===== src/rtl/qsfp_sideband_pkg.sv =====
// Shared QSFP sideband definitions: module-state encodings and pin reset levels.
package qsfp_sideband_pkg;

  typedef enum logic [1:0] {
    StAbsent = 2'd0,
    StReset  = 2'd1,
    StInit   = 2'd2,
    StReady  = 2'd3
  } emu_state_e;

  localparam logic ModselRst = 1'b1;
  localparam logic ResetlRst = 1'b1;
  localparam logic LpmodeRst = 1'b0;

  function automatic logic [7:0] sat_inc8(input logic [7:0] v);
    return (v == 8'hff) ? v : v + 8'd1;
  endfunction

endpackage


===== src/rtl/qsfp_sync.sv =====
// N-flop input synchroniser with a configurable reset level.
module qsfp_sync #(
  parameter int unsigned Stages = 2,
  parameter logic        RstVal = 1'b0
) (
  input  logic clk,
  input  logic rst_n,
  input  logic d_i,
  output logic q_o
);

  logic [Stages-1:0] sync_q;

  always_ff @(posedge clk or negedge rst_n) begin
    if (!rst_n) begin
      sync_q <= {Stages{RstVal}};
    end else begin
      sync_q <= {sync_q[Stages-2:0], d_i};
    end
  end

  assign q_o = sync_q[Stages-1];

endmodule


===== src/rtl/qsfp_module_sideband_emu.sv =====
// Module-end QSFP low-speed sideband emulator: presence, reset detect, t_init, latched INTL.
// Optional: QSFP_EMU_INT_ON_LPMODE_EN makes LPMODE edges in READY raise the interrupt.
module qsfp_module_sideband_emu
  import qsfp_sideband_pkg::*;
#(
  parameter int unsigned SYNC_STAGES   = 2,
  parameter int unsigned RESET_MIN_CYC = 16,
  parameter int unsigned INIT_CYC      = 1000,
  parameter int unsigned CNT_W         = 16
) (
  input  logic       clk,
  input  logic       rst_n,
  input  logic       present_i,
  input  logic       fault_i,
  input  logic       int_clr_i,
  input  logic       QSFP_MODSELL_LS,
  input  logic       QSFP_RESETL_LS,
  input  logic       QSFP_LPMODE_LS,
  output logic       QSFP_MODPRSL_LS,
  output logic       QSFP_INTL_LS,
  output logic [1:0] state_o,
  output logic       lpmode_o,
  output logic [7:0] reset_count_o
);

  logic modsell_s, resetl_s, lpmode_s;

  qsfp_sync #(.Stages(SYNC_STAGES), .RstVal(ModselRst)) u_sync_modsell (
    .clk   (clk),
    .rst_n (rst_n),
    .d_i   (QSFP_MODSELL_LS),
    .q_o   (modsell_s)
  );

  qsfp_sync #(.Stages(SYNC_STAGES), .RstVal(ResetlRst)) u_sync_resetl (
    .clk   (clk),
    .rst_n (rst_n),
    .d_i   (QSFP_RESETL_LS),
    .q_o   (resetl_s)
  );

  qsfp_sync #(.Stages(SYNC_STAGES), .RstVal(LpmodeRst)) u_sync_lpmode (
    .clk   (clk),
    .rst_n (rst_n),
    .d_i   (QSFP_LPMODE_LS),
    .q_o   (lpmode_s)
  );

  emu_state_e       state_q, state_d;
  logic             present_q;
  logic             latch_q, latch_d;
  logic [CNT_W-1:0] init_cnt_q, init_cnt_d;
  logic [CNT_W-1:0] low_cnt_q, low_cnt_d;
  logic [7:0]       rst_cnt_q, rst_cnt_d;
  logic             modprsl_q, intl_q;
  logic             reset_hit, int_set, int_clr, lp_edge;

`ifdef QSFP_EMU_INT_ON_LPMODE_EN
  logic lpmode_prev_q;

  always_ff @(posedge clk or negedge rst_n) begin
    if (!rst_n) begin
      lpmode_prev_q <= LpmodeRst;
    end else begin
      lpmode_prev_q <= lpmode_s;
    end
  end

  assign lp_edge = lpmode_s ^ lpmode_prev_q;
`else
  assign lp_edge = 1'b0;
`endif

  assign int_set = fault_i | lp_edge;
  assign int_clr = int_clr_i & ~modsell_s;

  always_comb begin
    state_d    = state_q;
    init_cnt_d = init_cnt_q;
    latch_d    = latch_q;
    rst_cnt_d  = rst_cnt_q;
    // Saturating run-length of synced RESETL low
    if (resetl_s) begin
      low_cnt_d = '0;
    end else if (low_cnt_q == '1) begin
      low_cnt_d = low_cnt_q;
    end else begin
      low_cnt_d = low_cnt_q + CNT_W'(1);
    end
    reset_hit = (low_cnt_d >= CNT_W'(RESET_MIN_CYC));

    if (!present_i) begin
      state_d    = StAbsent;
      init_cnt_d = '0;
      low_cnt_d  = '0;
      latch_d    = 1'b0;
    end else begin
      unique case (state_q)
        StAbsent: begin
          state_d    = StInit;
          init_cnt_d = '0;
          low_cnt_d  = '0;
        end
        StReset: begin
          if (resetl_s) begin
            state_d    = StInit;
            init_cnt_d = '0;
          end
        end
        StInit: begin
          if (reset_hit) begin
            state_d   = StReset;
            latch_d   = 1'b0;
            rst_cnt_d = sat_inc8(rst_cnt_q);
          end else if (init_cnt_q == CNT_W'(INIT_CYC - 1)) begin
            state_d = StReady;
            latch_d = 1'b1;
          end else begin
            init_cnt_d = init_cnt_q + CNT_W'(1);
          end
        end
        StReady: begin
          if (reset_hit) begin
            state_d   = StReset;
            latch_d   = 1'b0;
            rst_cnt_d = sat_inc8(rst_cnt_q);
          end else if (int_set) begin
            latch_d = 1'b1;
          end else if (int_clr) begin
            latch_d = 1'b0;
          end
        end
        default: state_d = StAbsent;
      endcase
    end
  end

  always_ff @(posedge clk or negedge rst_n) begin
    if (!rst_n) begin
      state_q    <= StAbsent;
      present_q  <= 1'b0;
      latch_q    <= 1'b0;
      init_cnt_q <= '0;
      low_cnt_q  <= '0;
      rst_cnt_q  <= '0;
      modprsl_q  <= 1'b1;
      intl_q     <= 1'b1;
    end else begin
      state_q    <= state_d;
      present_q  <= present_i;
      latch_q    <= latch_d;
      init_cnt_q <= init_cnt_d;
      low_cnt_q  <= low_cnt_d;
      rst_cnt_q  <= rst_cnt_d;
      // Pins lag the state/latch registers by one cycle
      modprsl_q  <= ~present_q;
      intl_q     <= ~(latch_q & present_q);
    end
  end

  assign QSFP_MODPRSL_LS = modprsl_q;
  assign QSFP_INTL_LS    = intl_q;
  assign state_o         = state_q;
  assign lpmode_o        = lpmode_s & (state_q != StAbsent);
  assign reset_count_o   = rst_cnt_q;

endmodule


===== config.mk =====
export PLATFORM = asap7
export DESIGN_NAME = qsfp_module_sideband_emu
export DESIGN_NICKNAME = d
export VERILOG_FILES = /design/src/rtl/qsfp_sideband_pkg.sv /design/src/rtl/qsfp_sync.sv /design/src/rtl/qsfp_module_sideband_emu.sv
export SDC_FILE = /design/constraint.sdc
export NUM_CORES = 1
export LEC_CHECK = 0
export BUFFER_PORTS_ARGS = -buffer_cell BUFx2_ASAP7_75t_R
export CAP_MARGIN = 10
export CORE_UTILIZATION = 50
export CORNER = TC
export DETAILED_ROUTE_END_ITERATION = 10
export HOLD_SLACK_MARGIN = 2.0
export PLACE_DENSITY = 0.7
export SLEW_MARGIN = 20
export SYNTH_ARGS = -nofsm -noshare
export SYNTH_HDL_FRONTEND = slang
export SYNTH_SLANG_ARGS = --single-unit

===== constraint.sdc =====
# times in ps, capacitances in fF
create_clock -name clk -period 1210 [get_ports clk]
set_clock_uncertainty 15 [all_clocks]
set_input_delay 60.5 -clock clk [delete_from_list [all_inputs] [get_ports clk]]
set_output_delay 60.5 -clock clk [all_outputs]
set_load 2 [all_outputs]

Word-level counts from Yosys, hierarchy flattened
Index checks and enable logic that the tools add are counted.
- add/subtract/negate cells: 3
- $lt $le $gt $ge: 1
- eq/ne operators: 14
- muxes and demuxes: 22
- bitwise gates (word level): 7
- reductions and logical operators: 7
- operators by type and width (kind ; number):
    $mux 16 ; 8
    $pmux 16 s3 ; 1
    $add 16x1->16 const B ; 2
    $eq 16x10->1 const B ; 1
    $eq 16x16->1 const B ; 1
    $ge 16x5->1 const B ; 1
    $mux 2 ; 5
    $ne 3x3->1 const B ; 3
    $add 8x1->8 const B ; 1
    $eq 8x8->1 const B ; 1
    $pmux 2 s4 ; 1
    $reduce_and 4->1 ; 2
    $mux 1 ; 6
    $reduce_and 3->1 ; 2
    $ne 5x5->1 const B ; 1
    $eq 2x2->1 const B ; 2
    $ne 4x1->1 const B ; 1
    $ne 4x4->1 const B ; 1
    $not 1->1 ; 4
    $and 1x1->1 ; 3
    $ne 3x1->1 const B ; 1
    $ne 3x2->1 const B ; 1
    $eq 2x1->1 const B ; 1
    $logic_not 2->1 ; 1
    other kinds (3) ; 3
- register bits: 52
- bits of input ports: 8

Longest topological paths before layout
Gate-level depths: netlist (run 1).
- depth in word-level cells: 7
- depth in mapped cells: 12

Cells and area by module
Synthesis (run 1) repeated with hierarchy kept, for this count alone.
- cells, all modules: 299
- area total of the unflattened synthesis: 44.134 µm²
- by module, submodules not included (module ; instances ; cells each ; area an instance (µm²) ; seq. area each (µm²)):
    qsfp_module_sideband_emu ; 1 ; 284 ; 41.291 ; 17.438
    qsfp_sync ; 3 ; 5 ; 0.948 ; 0.758

Worst setup path after synthesis (run 1)
No wires, ideal clock.
- path kind: register to register
- start: register low_cnt_q[1]
- end: register init_cnt_q[10]
- setup time: 27.4 ps
- arrival: 438.2 ps
- data required time: 1167.6 ps
- slack: 729.4 ps
- cell stages (with the launch flop): 13
- buffers on the path: 4
- period minus slack after synthesis: 480.6 ps
- path through: DFFASRHQNx1 -> OR5x1 -> BUFx3 -> OR3x1 -> OA211x2 -> OR5x1 -> OR5x1 -> OA21x2 -> BUFx6f -> OR2x2 -> BUFx6f -> BUFx12f -> OAI22x1
- word-level cells in the longest chain between the ends: 6
- elaborated cells between the ends (all ways): 7
- classes of those cells: 1 x add/sub; 1 x order compare; 2 x eq/ne; 2 x mux; 1 x reduce/logical
- ends and longest elaborated chain (what ; RTL line ; RTL):
    start: declaration ; qsfp_module_sideband_emu.sv:53 ; logic [CNT_W-1:0] low_cnt_q, low_cnt_d;
    start signal: assignment ; qsfp_module_sideband_emu.sv:153 ; low_cnt_q <= low_cnt_d;
    $add 16x1->16 or $eq 16x16->1 (tied branches) ; qsfp_module_sideband_emu.sv:88, qsfp_module_sideband_emu.sv:85 ;
    $mux 16 (*) ; qsfp_module_sideband_emu.sv:85 ; end else if (low_cnt_q == '1) begin
    $mux 16 (*) ; qsfp_module_sideband_emu.sv:83 ; if (resetl_s) begin
    $ge 16x5->1 (*) ; qsfp_module_sideband_emu.sv:90 ; reset_hit = (low_cnt_d >= CNT_W'(RESET_MIN_CYC));
    $ne 3x3->1 (no line) (*) ; - ;
    $reduce_and 4->1 (no line) (*) ; - ;
    end signal: assignment ; qsfp_module_sideband_emu.sv:152 ; init_cnt_q <= init_cnt_d;
    end: declaration ; qsfp_module_sideband_emu.sv:52 ; logic [CNT_W-1:0] init_cnt_q, init_cnt_d;
Every way passes the cells marked *; elsewhere a longest branch is shown, timed or not.
A chain may end at the register's enable or synchronous reset.

Worst setup path in the final report (run 1)
- start: register low_cnt_q[1]
- end: register init_cnt_q[15]
Same word-level chain as after synthesis.

==> results of run 1 <==
## sequential cells by signal (all words and copies together) (netlist names)
signal,cells
reset_count_o,8
latch_q,1
QSFP_INTL_LS,1
u_sync_lpmode.sync_q,2
QSFP_MODPRSL_LS,1
low_cnt_q,16
u_sync_resetl.sync_q,2
u_sync_modsell.sync_q,2
state_o,2
present_q,1
init_cnt_q,16
## cells in the final DEF, fill, tap and decap left out, types with 2 or more instances in the layout
master and count:
OAI22x1_ASAP7_75t_R 11, AND3x1_ASAP7_75t_R 12, OR4x1_ASAP7_75t_R 13, NOR2x1_ASAP7_75t_R 14, XOR2x2_ASAP7_75t_R 7, BUFx8_ASAP7_75t_R 2, OR2x2_ASAP7_75t_R 14, OR3x1_ASAP7_75t_R 19
AND4x1_ASAP7_75t_R 4, NAND2x1_ASAP7_75t_R 9, TIEHIx1_ASAP7_75t_R 52, AO21x1_ASAP7_75t_R 4, AND2x2_ASAP7_75t_R 4, INVx1_ASAP7_75t_R 40, DFFASRHQNx1_ASAP7_75t_R 52, OAI21x1_ASAP7_75t_R 12
XNOR2x2_ASAP7_75t_R 9, OR5x1_ASAP7_75t_R 6, AOI21x1_ASAP7_75t_R 13, OA21x2_ASAP7_75t_R 17, BUFx2_ASAP7_75t_R 32, OA211x2_ASAP7_75t_R 2
## power by group through the flow
stage	clock [mW]	combinational (mW)	sequential, mW
2_1_floorplan	0	0.00753	0.0357
3_3_place_gp	0	0.00749	0.0370
3_5_place_dp	0	0.00756	0.0370
4_1_cts	0.0254	0.00794	0.0357
5_1_grt	0.0267	0.00853	0.0359
6_report	0.0249	0.00796	0.0357
## kinds of logic after synthesis
logic type | Yosys count
AOI/OAI and AO/OA | 61
xor gates and xnor gates | 16
buffers and inverters | 51
DFF | 52
other | 1
and+or+nand+nor | 97
## through the flow
stage          utilization (%)  instances  power [mW]  worst slack (ps)
2_1_floorplan                -        329      0.0432               729
3_3_place_gp              57.0        404      0.0445               684
3_5_place_dp              57.0        404      0.0446               678
4_1_cts                   58.6        418      0.0691               669
5_1_grt                   58.6        418      0.0711               655
6_report                  58.6        418      0.0686               662
## worst max-delay path, stage by stage, from the launching register on
cell and delay, ps:
DFFASRHQNx1_ASAP7_75t_R 85, OR5x1_ASAP7_75t_R 77, OR3x1_ASAP7_75t_R 40, OA211x2_ASAP7_75t_R 39
OR5x1_ASAP7_75t_R 47, OR5x1_ASAP7_75t_R 53, OA21x2_ASAP7_75t_R 61, OR2x2_ASAP7_75t_R 73
OAI22x1_ASAP7_75t_R 28
## worst paths after layout
| kind | endpoint | start | slack [ps] |
|---|---|---|---|
| setup / recovery | init_cnt_q[15]$_DFFE_PN0P_ | low_cnt_q[1]$_DFF_PN0_ | 662 |
| hold / removal | present_q$_DFF_PN0_ | present_i | 10 |
| setup reg to reg | init_cnt_q[15]$_DFFE_PN0P_ | low_cnt_q[1]$_DFF_PN0_ | 662 |
| hold reg to reg | u_sync_resetl.sync_q[1]$_DFF_PN1_ | u_sync_resetl.sync_q[0]$_DFF_PN1_ | 25 |
| max in group asynchronous | QSFP_INTL_LS$_DFF_PN1_ | rst_n | 1050 |
| min in group asynchronous | reset_count_o[3]$_DFFE_PN0P_ | rst_n | 28 |
## cell type report
type,instances,area (sq um),area share [%]
Tie cell,52,2.27,4.83
Clock buffer,7,0.714,1.52
Sequential cell,52,19.7,41.9
Timing Repair Buffer,27,1.97,4.18
Inverter,40,1.75,3.72
Tap cell,66,1.92,4.09
Multi-Input combinational cell,174,18.7,39.8
## routing by layer
layer	wire length, um	vias up	GRT usage (%)
M7	0	-	0
M1	-	1040	-
M3	326	124	13.7
M5	11	0	1.60
M6	0	0	0
M4	51	14	2.04
M2	268	1478	16.4
==> out/summary.md, run 1 <==
- fraction of power spent switching nets: 32.9%
- share of power burned in registers: 52.1%
- number of hold-slack violations in the final timing report: 0
- routed via count: 2,656
- Detail Placement HPWL: 479 um
- Post-Syn Area per Cell: 0.149 sq um
- number of inserted filler cells in the final layout: 441
- routed wire length per instance: 1.57 um
- Pwr Density: 1460 nW/um^2
- worst-skew pair later-pin latency: 58 ps
- Die Width: 11.1 um
- depth of the worst hold-timing path: 2
- area added between synthesis and finish: 13.7%
- Final #Nets: 360
- maximum number of pins on one net before global-route repair: 53
- Setup CP Type: reg -> reg
- Clock Pin Slew Worst Setup and Hold Paths: 45 ps
- post-synthesis cell type with the largest combined area: DFFASRHQNx1_ASAP7_75t_R
- Worst Tran Pin Value: 236 ps
- share of the clock period used by the worst path after layout: 45.3%
- ant diodes: 0
- leakage component of the power: 33.3 nW
- GRT Overall Usage: 6.90%
- setup repair after global routing missed its margin: false
- Max Buffers Root-to-Sink: 2
- number of instances resized during post-cts repair: 0
- unique cell type count in the Yosys netlist: 28
- required time worst endpoint: 1231 ps
- overall overflow remaining after global route: 0
- R2R cell count: 8
- worst slew margin relative to its limit: 26.4%
- cell area after placement: 45.8 sq um
- cell types occupying the most area after synthesis: DFFASRHQNx1_ASAP7_75t_R (48%), INVx1_ASAP7_75t_R (4.2%), OA21x2_ASAP7_75t_R (4.2%), OR3x1_ASAP7_75t_R (4.0%), OAI22x1_ASAP7_75t_R (3.9%)
- antenna-violating nets left: 0
- H-tree levels: 2
- Post-CTS Setup Repair Bufs: 0
- DRC violations left: 0
- num rows: 33
- area of all placed cells without fillers: 47.0 sq um
- Gate Count Post-Synth: 278
- main flop type after synthesis: DFFASRHQNx1_ASAP7_75t_R
- async set-or-reset flop fraction in the synthesized netlist: 100%
- total CTS buffers: 5
- cell area after technology mapping: 41.4 sq um
- post-synthesis adder-cell area fraction: 0%
- minimum period implied by the final worst setup slack: 548 ps
- maximum fanout count along the critical path: 18
- first-pass GRT wire length: 1.13 mm
- TritonCTS clock tree: done
- part of the power in combinational logic: 11.6%
- sort of element at the start of the critical path: flop
- Worst Hold Class: in -> reg
- clock network fraction of design power: 36.3%
- final weighted congestion in routability-driven placement: 0.544
- clk sinks: 52
- Hold-fix buffers, CTS: 7
- I/O pin cnt: 21
- total internal power: 46.0 uW
- proportion of synthesized chip area in sequential cells: 47.6%
- main combinational cell family by area after synthesis: simple AND/OR/NAND/NOR gates
- starting density of the core: 51.5%
- final-report max-slew violation count: 0
- area share of xor/xnor cells in the synthesized design: 6.20%
- arrival time of the worst setup path: 569 ps
- Detailed Route Iter0 Violations: 70
- share of layout cells above drive strength 1: 24.7%
- number of I/O port buffers: 20
- Synth top area share: 47.6%
- Yosys Warn Count: 1
- simple-gate share of the synthesized area: 21.8%
- top cells by count, synth: DFFASRHQNx1_ASAP7_75t_R (52), INVx1_ASAP7_75t_R (40), OR3x1_ASAP7_75t_R (19)
- total negative slack for setup checks: 0 ps
- result of the run: finished, final reports clean
- register bit count reported by yosys: 52
- Post-Route WL: 658 um
- max frequency: 1820 MHz
- area fraction in compound gates after synthesis: 17.2%
- leading cell type by number of instances after synthesis: DFFASRHQNx1_ASAP7_75t_R
- Psw: 22.5 uW
- CP endpoint kind: flop
- 1st-pass router iterations: 3
- cell at the root of the clock tree: BUFx2_ASAP7_75t_R
- total core area: 80.4 sq um
- full die area: 123 sq um
- worst hold slack across all endpoints: 9.64 ps
- # Max-Cap Violations: 0
- via count of the first global-routing pass: 2,479
- average via count per standard cell: 6.35
- number of setup violations in the final report: 0
- Max rail drop VDD: 0.541 mV
- y dimension of the die: 11.1 um
(Power assumes the default switching activity.)
==> inputs of run 2 (changes only) <==
Settings changed: PLACE_DENSITY 0.7 to 0.72.
Clock period 1210 ps to 500 ps, I/O delays scaled along.
==> out/summary.md, run 2 (synthesized netlist as in run 1, its figures left out) <==
- result of the run: finished, final reports clean
- leakage component of the power: 36.0 nW, +8.2%
- fraction of power spent switching nets: 31.7%, -1.2 points
- final design utilization: 61.0%, +2.4 points
- I/O pin cnt: 21, unchanged
- pre-CTS WS: 27.9 ps, -651 ps
- first-pass GRT wire length: 1.18 mm, +4.4%
- minimum period implied by the final worst setup slack: 487 ps, -61.8 ps
- total negative slack for setup checks: 0 ps, unchanged
- Reg-to-Reg End: init_cnt_q[5]$_DFFE_PN0P_
- H-tree levels: 2, unchanged
- total internal power: 124 uW, +170%
- Setup CP Type: reg -> reg
- Pwr Density: 3720 nW/um^2, +160%
- Detail Placement HPWL: 483 um, +1.0%
- antenna-violating nets left: 0, unchanged
- Max rail drop VDD: 1.46 mV, +170%
- clk sinks: 52, unchanged
- Max Buffers Root-to-Sink: 2, unchanged
- maximum number of pins on one net before global-route repair: 31, -42%
- y dimension of the die: 11.1 um, unchanged
- share of the clock period used by the worst path after layout: 97.3%, +52 points
- M3 Wirelength: 349 um, +7.1%
- clock network fraction of design power: 39.7%, +3.4 points
- Detailed Route Iter0 Violations: 66, -5.7%
- arrival time of the worst setup path: 510 ps, -59 ps
- area added between synthesis and finish: 18.4%
- area of all placed cells without fillers: 49.0 sq um, +4.1%
- CP endpoint kind: flop
- total CTS buffers: 5, unchanged
- cell at the root of the clock tree: BUFx2_ASAP7_75t_R
- Worst setup endpoint: init_cnt_q[5]$_DFFE_PN0P_
- setup slack of the worst register-to-register path: 13 ps, -648 ps
- number of hold-slack violations in the final timing report: 0, unchanged
- routed via count: 2,880, +8.4%
- TritonCTS clock tree: done
- worst slew margin relative to its limit: 55.6%, +29 points
- num rows: 33, unchanged
- GRT Overall Usage: 7.27%, +0.37 points
- DRC violations left: 0, unchanged
- overall overflow remaining after global route: 0, unchanged
- first element of the critical path: low_cnt_q[2]$_DFF_PN0_
- share of layout cells above drive strength 1: 29.1%, +4.4 points
- leading cell types in the layout, fill and taps excluded: DFFASRHQNx1_ASAP7_75t_R (52), TIEHIx1_ASAP7_75t_R (52), BUFx2_ASAP7_75t_R (46)
- part of the power in combinational logic: 14.4%, +2.8 points
- Worst Setup Slack, final: 13.4 ps, -648 ps
- cell area after placement: 46.5 sq um, +1.5%
- # Max-Cap Violations: 0, unchanged
- sort of element at the start of the critical path: flop
- source of the worst register-to-register timing path: low_cnt_q[2]$_DFF_PN0_
- final-report max-slew violation count: 0, unchanged
- worst-skew pair later-pin latency: 60 ps, +2 ps
- max frequency: 2060 MHz, +13%
- routed wire length per instance: 1.59 um, +1.2%
- via count of the first global-routing pass: 2,624, +5.8%
- ant diodes: 0, unchanged
- Clock Pin Slew Worst Setup and Hold Paths: 49 ps, +4 ps
- number of I/O port buffers: 20, unchanged
- required time worst endpoint: 524 ps, -707 ps
- full die area: 123 sq um, unchanged
- number of setup violations in the final report: 0, unchanged
- placed cells: 411, +1.7%
- number of instances resized during post-cts repair: 0, unchanged
- share of power burned in registers: 46.0%, -6.1 points
- starting density of the core: 51.5%, unchanged
- setup repair after global routing missed its margin: false
- total core area: 80.4 sq um, unchanged
- Final #Nets: 381, +5.8%
- Post-Route WL: 701 um, +6.5%
- Worst Hold Class: in -> async
- count of placed standard cells in the final layout, fillers left out: 440, +5.3%
- Psw: 57.7 uW, +160%
- Worst Tran Pin Value: 142 ps, -93.7 ps
- maximum fanout count along the critical path: 15, -3
- M4 layer wire length in the routed design: 63 um, +24%
- total routed wire length on the M2 layer: 275 um, +2.6%
- R2R cell count: 8, unchanged
- 1st-pass router iterations: 3, unchanged
- average via count per standard cell: 6.55, +3.0%
- Die Width: 11.1 um, unchanged
- final weighted congestion in routability-driven placement: 0.555, +2.0%
==> run 2: cell types whose count changed in the layout (fill, tap and decap cells not counted) <==
| cell | delta |
|---|---|
| BUFx8_ASAP7_75t_R | -1 |
| BUFx3_ASAP7_75t_R | +6 |
| BUFx2_ASAP7_75t_R | +14 |
| BUFx10_ASAP7_75t_R | +2 |
| BUFx6f_ASAP7_75t_R | +1 |
==> run 2: power groups by stage <==
stage / logic (mW) / clock network [mW] / registers (mW)
2_1_floorplan: 0.0182 / 0 / 0.0864
3_3_place_gp: 0.0228 / 0 / 0.0868
3_5_place_dp: 0.0231 / 0 / 0.0869
4_1_cts: 0.0259 / 0.0723 / 0.0838
5_1_grt: 0.0277 / 0.0761 / 0.0840
6_report: 0.0261 / 0.0722 / 0.0837
==> run 2: cell type report <==
class,count,area [sq um]
fill,404,31.4
sequential,52,19.7
multi-input combinational,174,18.7
timing repair buffer,48,3.66
tie,52,2.27
tap,66,1.92
inverter,40,1.75
clock buffer,8,0.948
==> run 2: worst min-delay path by stage <==
stage	slack (ps)	start	cells after the start	endpoint
floorplan	-17	rst_n	0	QSFP_INTL_LS$_DFF_PN1_
global route	6	fault_i	5	latch_q$_DFFE_PN0P_
global placement	15	QSFP_MODSELL_LS	1	u_sync_modsell.sync_q[0]$_DFF_PN1_
detailed placement	16	QSFP_LPMODE_LS	1	u_sync_lpmode.sync_q[0]$_DFF_PN0_
finish	7	rst_n	5	reset_count_o[5]$_DFFE_PN0P_
CTS	7	fault_i	5	latch_q$_DFFE_PN0P_
==> run 2: stage by stage <==
stage,power (mW),hold WS [ps]
2_1_floorplan,0.105,-16.7
3_5_place_dp,0.110,15.6
4_1_cts,0.182,7.40
3_3_place_gp,0.110,15.4
6_report,0.182,6.99
5_1_grt,0.188,6.45
==> run 2: timing repair <==
item,in CTS,in global routing
setup buffers,0,0
hold buffers,21,0
endpoints found under the hold margin,37,0
==> run 2: critical path, stage by stage (launching register included) <==
cell and delay (ps):
DFFASRHQNx1_ASAP7_75t_R 81, OR5x1_ASAP7_75t_R 74, OR3x1_ASAP7_75t_R 39, OA211x2_ASAP7_75t_R 39, OR5x1_ASAP7_75t_R 48, OR5x1_ASAP7_75t_R 53, OA21x2_ASAP7_75t_R 29, OR2x2_ASAP7_75t_R 55
OAI22x1_ASAP7_75t_R 28
==> run 2: per-layer routing <==
layer	GRT usage (%)	part of all wire [%]	vias to the layer above
M1	-	-	1083
M3	14.3	50	154
M7	0	0	-
M2	17.4	39	1628
M6	0	0	0
M5	1.60	1.7	0
M4	2.27	9.0	15
==> inputs of run 3 (changes only) <==
Settings changed: CTS_BUF_LIST set to BUFx8_ASAP7_75t_R, GPL_TIMING_DRIVEN set to 0, SKIP_CTS_REPAIR_TIMING set to 1.
==> out/summary.md, run 3 (synthesized netlist as in run 1, its figures left out) <==
- Pwr Density: 3820 nW/um^2, +2.6%
- total core area: 80.4 sq um, unchanged
- num rows: 33, unchanged
- maximum number of pins on one net before global-route repair: 53, +71%
- sort of element at the start of the critical path: flop
- area of all placed cells without fillers: 50.5 sq um, +3.1%
- GRT Overall Usage: 6.99%, -0.28 points
- CP endpoint kind: flop
- M4 layer wire length in the routed design: 50 um, -21%
- I/O pin cnt: 21, unchanged
- total CTS buffers: 5, unchanged
- Clock Pin Slew Worst Setup and Hold Paths: 19 ps, -29 ps
- share of layout cells above drive strength 1: 30.9%, +1.7 points
- Crit. path cell count: 12, +4
- full die area: 123 sq um, unchanged
- Max Buffers Root-to-Sink: 2, unchanged
- final-report max-slew violation count: 0, unchanged
- number of setup violations in the final report: 0, unchanged
- number of inserted filler cells in the final layout: 426, +5.4%
- M3 Wirelength: 353 um, +1.1%
- max frequency: 2030 MHz, -1.1%
- R2R cell count: 12, +4
- arrival time of the worst setup path: 505 ps, -5 ps
- series of cell instances along the critical path: OR5x1, BUFx3, OR3x1, OA211x2, OR5x1, OR5x1, OA21x2, BUFx6f, OR2x2, BUFx6f, BUFx12f, OAI22x1
- maximum fanout count along the critical path: 10, -5
- cell area after placement: 47.0 sq um, +1.1%
- depth of the worst hold-timing path: 3
- DRC violations left: 0, unchanged
- CP dominant cell by count: OR5x1_ASAP7_75t_R
- result of the run: finished, final reports clean
- leading cell types in the layout, fill and taps excluded: DFFASRHQNx1_ASAP7_75t_R (52), TIEHIx1_ASAP7_75t_R (52), INVx1_ASAP7_75t_R (40), BUFx2_ASAP7_75t_R (40), OR3x1_ASAP7_75t_R (19)
- Worst Hold Class: in -> reg
- cell with the biggest individual delay on the critical path: DFFASRHQNx1_ASAP7_75t_R
- Setup CP Type: reg -> reg
- final design utilization: 62.9%, +1.9 points
- Die Width: 11.1 um, unchanged
- pre-CTS WS: -2.39 ps, -30.3 ps
- minimum period implied by the final worst setup slack: 492 ps, +5.38 ps
- worst-skew pair later-pin latency: 49 ps, -10 ps
- critical path's largest stage delay: 67 ps, -14 ps
- clk sinks: 52, unchanged
- ant diodes: 0, unchanged
- first-pass GRT wire length: 1.13 mm, -3.8%
- TritonCTS clock tree: done
- via count of the first global-routing pass: 2,548, -2.9%
- total routed wire length on the M2 layer: 283 um, +2.9%
- cell at the root of the clock tree: BUFx8_ASAP7_75t_R
- average via count per standard cell: 6.32, -3.5%
- share of the clock period used by the worst path after layout: 98.4%, +1.1 points
- Worst Setup Slack, final: 8.05 ps, -5.38 ps
- Post-Route WL: 700 um, -0.14%
- 1st-pass router iterations: 3, unchanged
- routed wire length per instance: 1.56 um, -1.9%
- antenna-violating nets left: 0, unchanged
- total negative slack for setup checks: 0 ps, unchanged
- setup repair after global routing missed its margin: false
- Max rail drop VDD: 1.77 mV, +21%
- Detailed Route Iter0 Violations: 65, -1.5%
- leakage component of the power: 39.4 nW, +9.5%
- worst hold slack across all endpoints: 2.96 ps, -4.03 ps
- Final #Nets: 389, +2.1%
- # Max-Cap Violations: 0, unchanged
- final weighted congestion in routability-driven placement: 0.522, -5.9%
- area added between synthesis and finish: 22.1%
- number of hold-slack violations in the final timing report: 0, unchanged
- overall overflow remaining after global route: 0, unchanged
- dominant delay contributor by cell family on the critical path: simple AND/OR/NAND/NOR gates
- number of buffers and inverters on the critical path: 4, +4
- H-tree levels: 2, unchanged
- starting density of the core: 51.5%, unchanged
- routed via count: 2,830, -1.7%
- Detail Placement HPWL: 479 um, -0.99%
- y dimension of the die: 11.1 um, unchanged
- number of I/O port buffers: 20, unchanged
- Worst Tran Pin Value: 66.1 ps, -75.8 ps
- worst slew margin relative to its limit: 79.3%, +24 points
- required time worst endpoint: 514 ps, -10 ps
## run 3: changes by cell type in the layout (fill, tap and decap cells not counted)
cell and delta:
OR4x1_ASAP7_75t_R -1, BUFx8_ASAP7_75t_R +5, BUFx12f_ASAP7_75t_R +1, BUFx6f_ASAP7_75t_R +1, BUFx3_ASAP7_75t_R +5, BUFx16f_ASAP7_75t_R +1
INVx2_ASAP7_75t_R +2, BUFx10_ASAP7_75t_R -1, BUFx2_ASAP7_75t_R -6, OR4x2_ASAP7_75t_R +1
## run 3: worst paths after layout
| check | startpoint | slack (ps) | to |
|---|---|---|---|
| worst max-delay path | low_cnt_q[1]$_DFF_PN0_ | 8 | init_cnt_q[14]$_DFFE_PN0P_ |
| worst max register to register | low_cnt_q[1]$_DFF_PN0_ | 8 | init_cnt_q[14]$_DFFE_PN0P_ |
| max in group asynchronous | rst_n | 423 | u_sync_resetl.sync_q[1]$_DFF_PN1_ |
| worst min register to register | present_q$_DFF_PN0_ | 29 | QSFP_MODPRSL_LS$_DFF_PN1_ |
| worst min-delay path | present_i | 3 | low_cnt_q[12]$_DFF_PN0_ |
| min in group asynchronous | rst_n | 9 | reset_count_o[4]$_DFFE_PN0P_ |
## run 3: per-stage QoR
step	std cells	power (mW)
5_1_grt	448	0.199
6_report	448	0.193
3_5_place_dp	415	0.110
4_1_cts	423	0.190
2_1_floorplan	329	0.105
3_3_place_gp	415	0.110
## run 3: power by group
group,internal [mW],switching (mW)
registers,0.0823,0.00194
logic,0.00998,0.0172
clock network,0.0419,0.0393
## run 3: routing by layer
layer | part of all wire [%] | GRT usage [%]
M5 | 2.0 | 1.84
M7 | 0 | 0
M4 | 7.1 | 2.04
M6 | 0 | 0
M2 | 40 | 16.3
M3 | 50 | 14.0
## run 3: cell type report
| cell class | instances | area, sq um | share of cell area (%) |
|---|---|---|---|
| Inverter | 40 | 1.75 | 3.46 |
| Clock inverter | 2 | 0.117 | 0.231 |
| Tap cell | 66 | 1.92 | 3.81 |
| Multi-Input combinational cell | 174 | 18.7 | 37.1 |
| Clock buffer | 6 | 1.05 | 2.08 |
| Timing Repair Buffer | 45 | 3.79 | 7.51 |
| Buffer | 11 | 1.17 | 2.31 |
| Tie cell | 52 | 2.27 | 4.50 |
| Sequential cell | 52 | 19.7 | 39.0 |
## run 3: worst min-delay path, stage by stage
cell and delay, ps:
BUFx2_ASAP7_75t_R 15, BUFx2_ASAP7_75t_R 23, AND3x1_ASAP7_75t_R 18
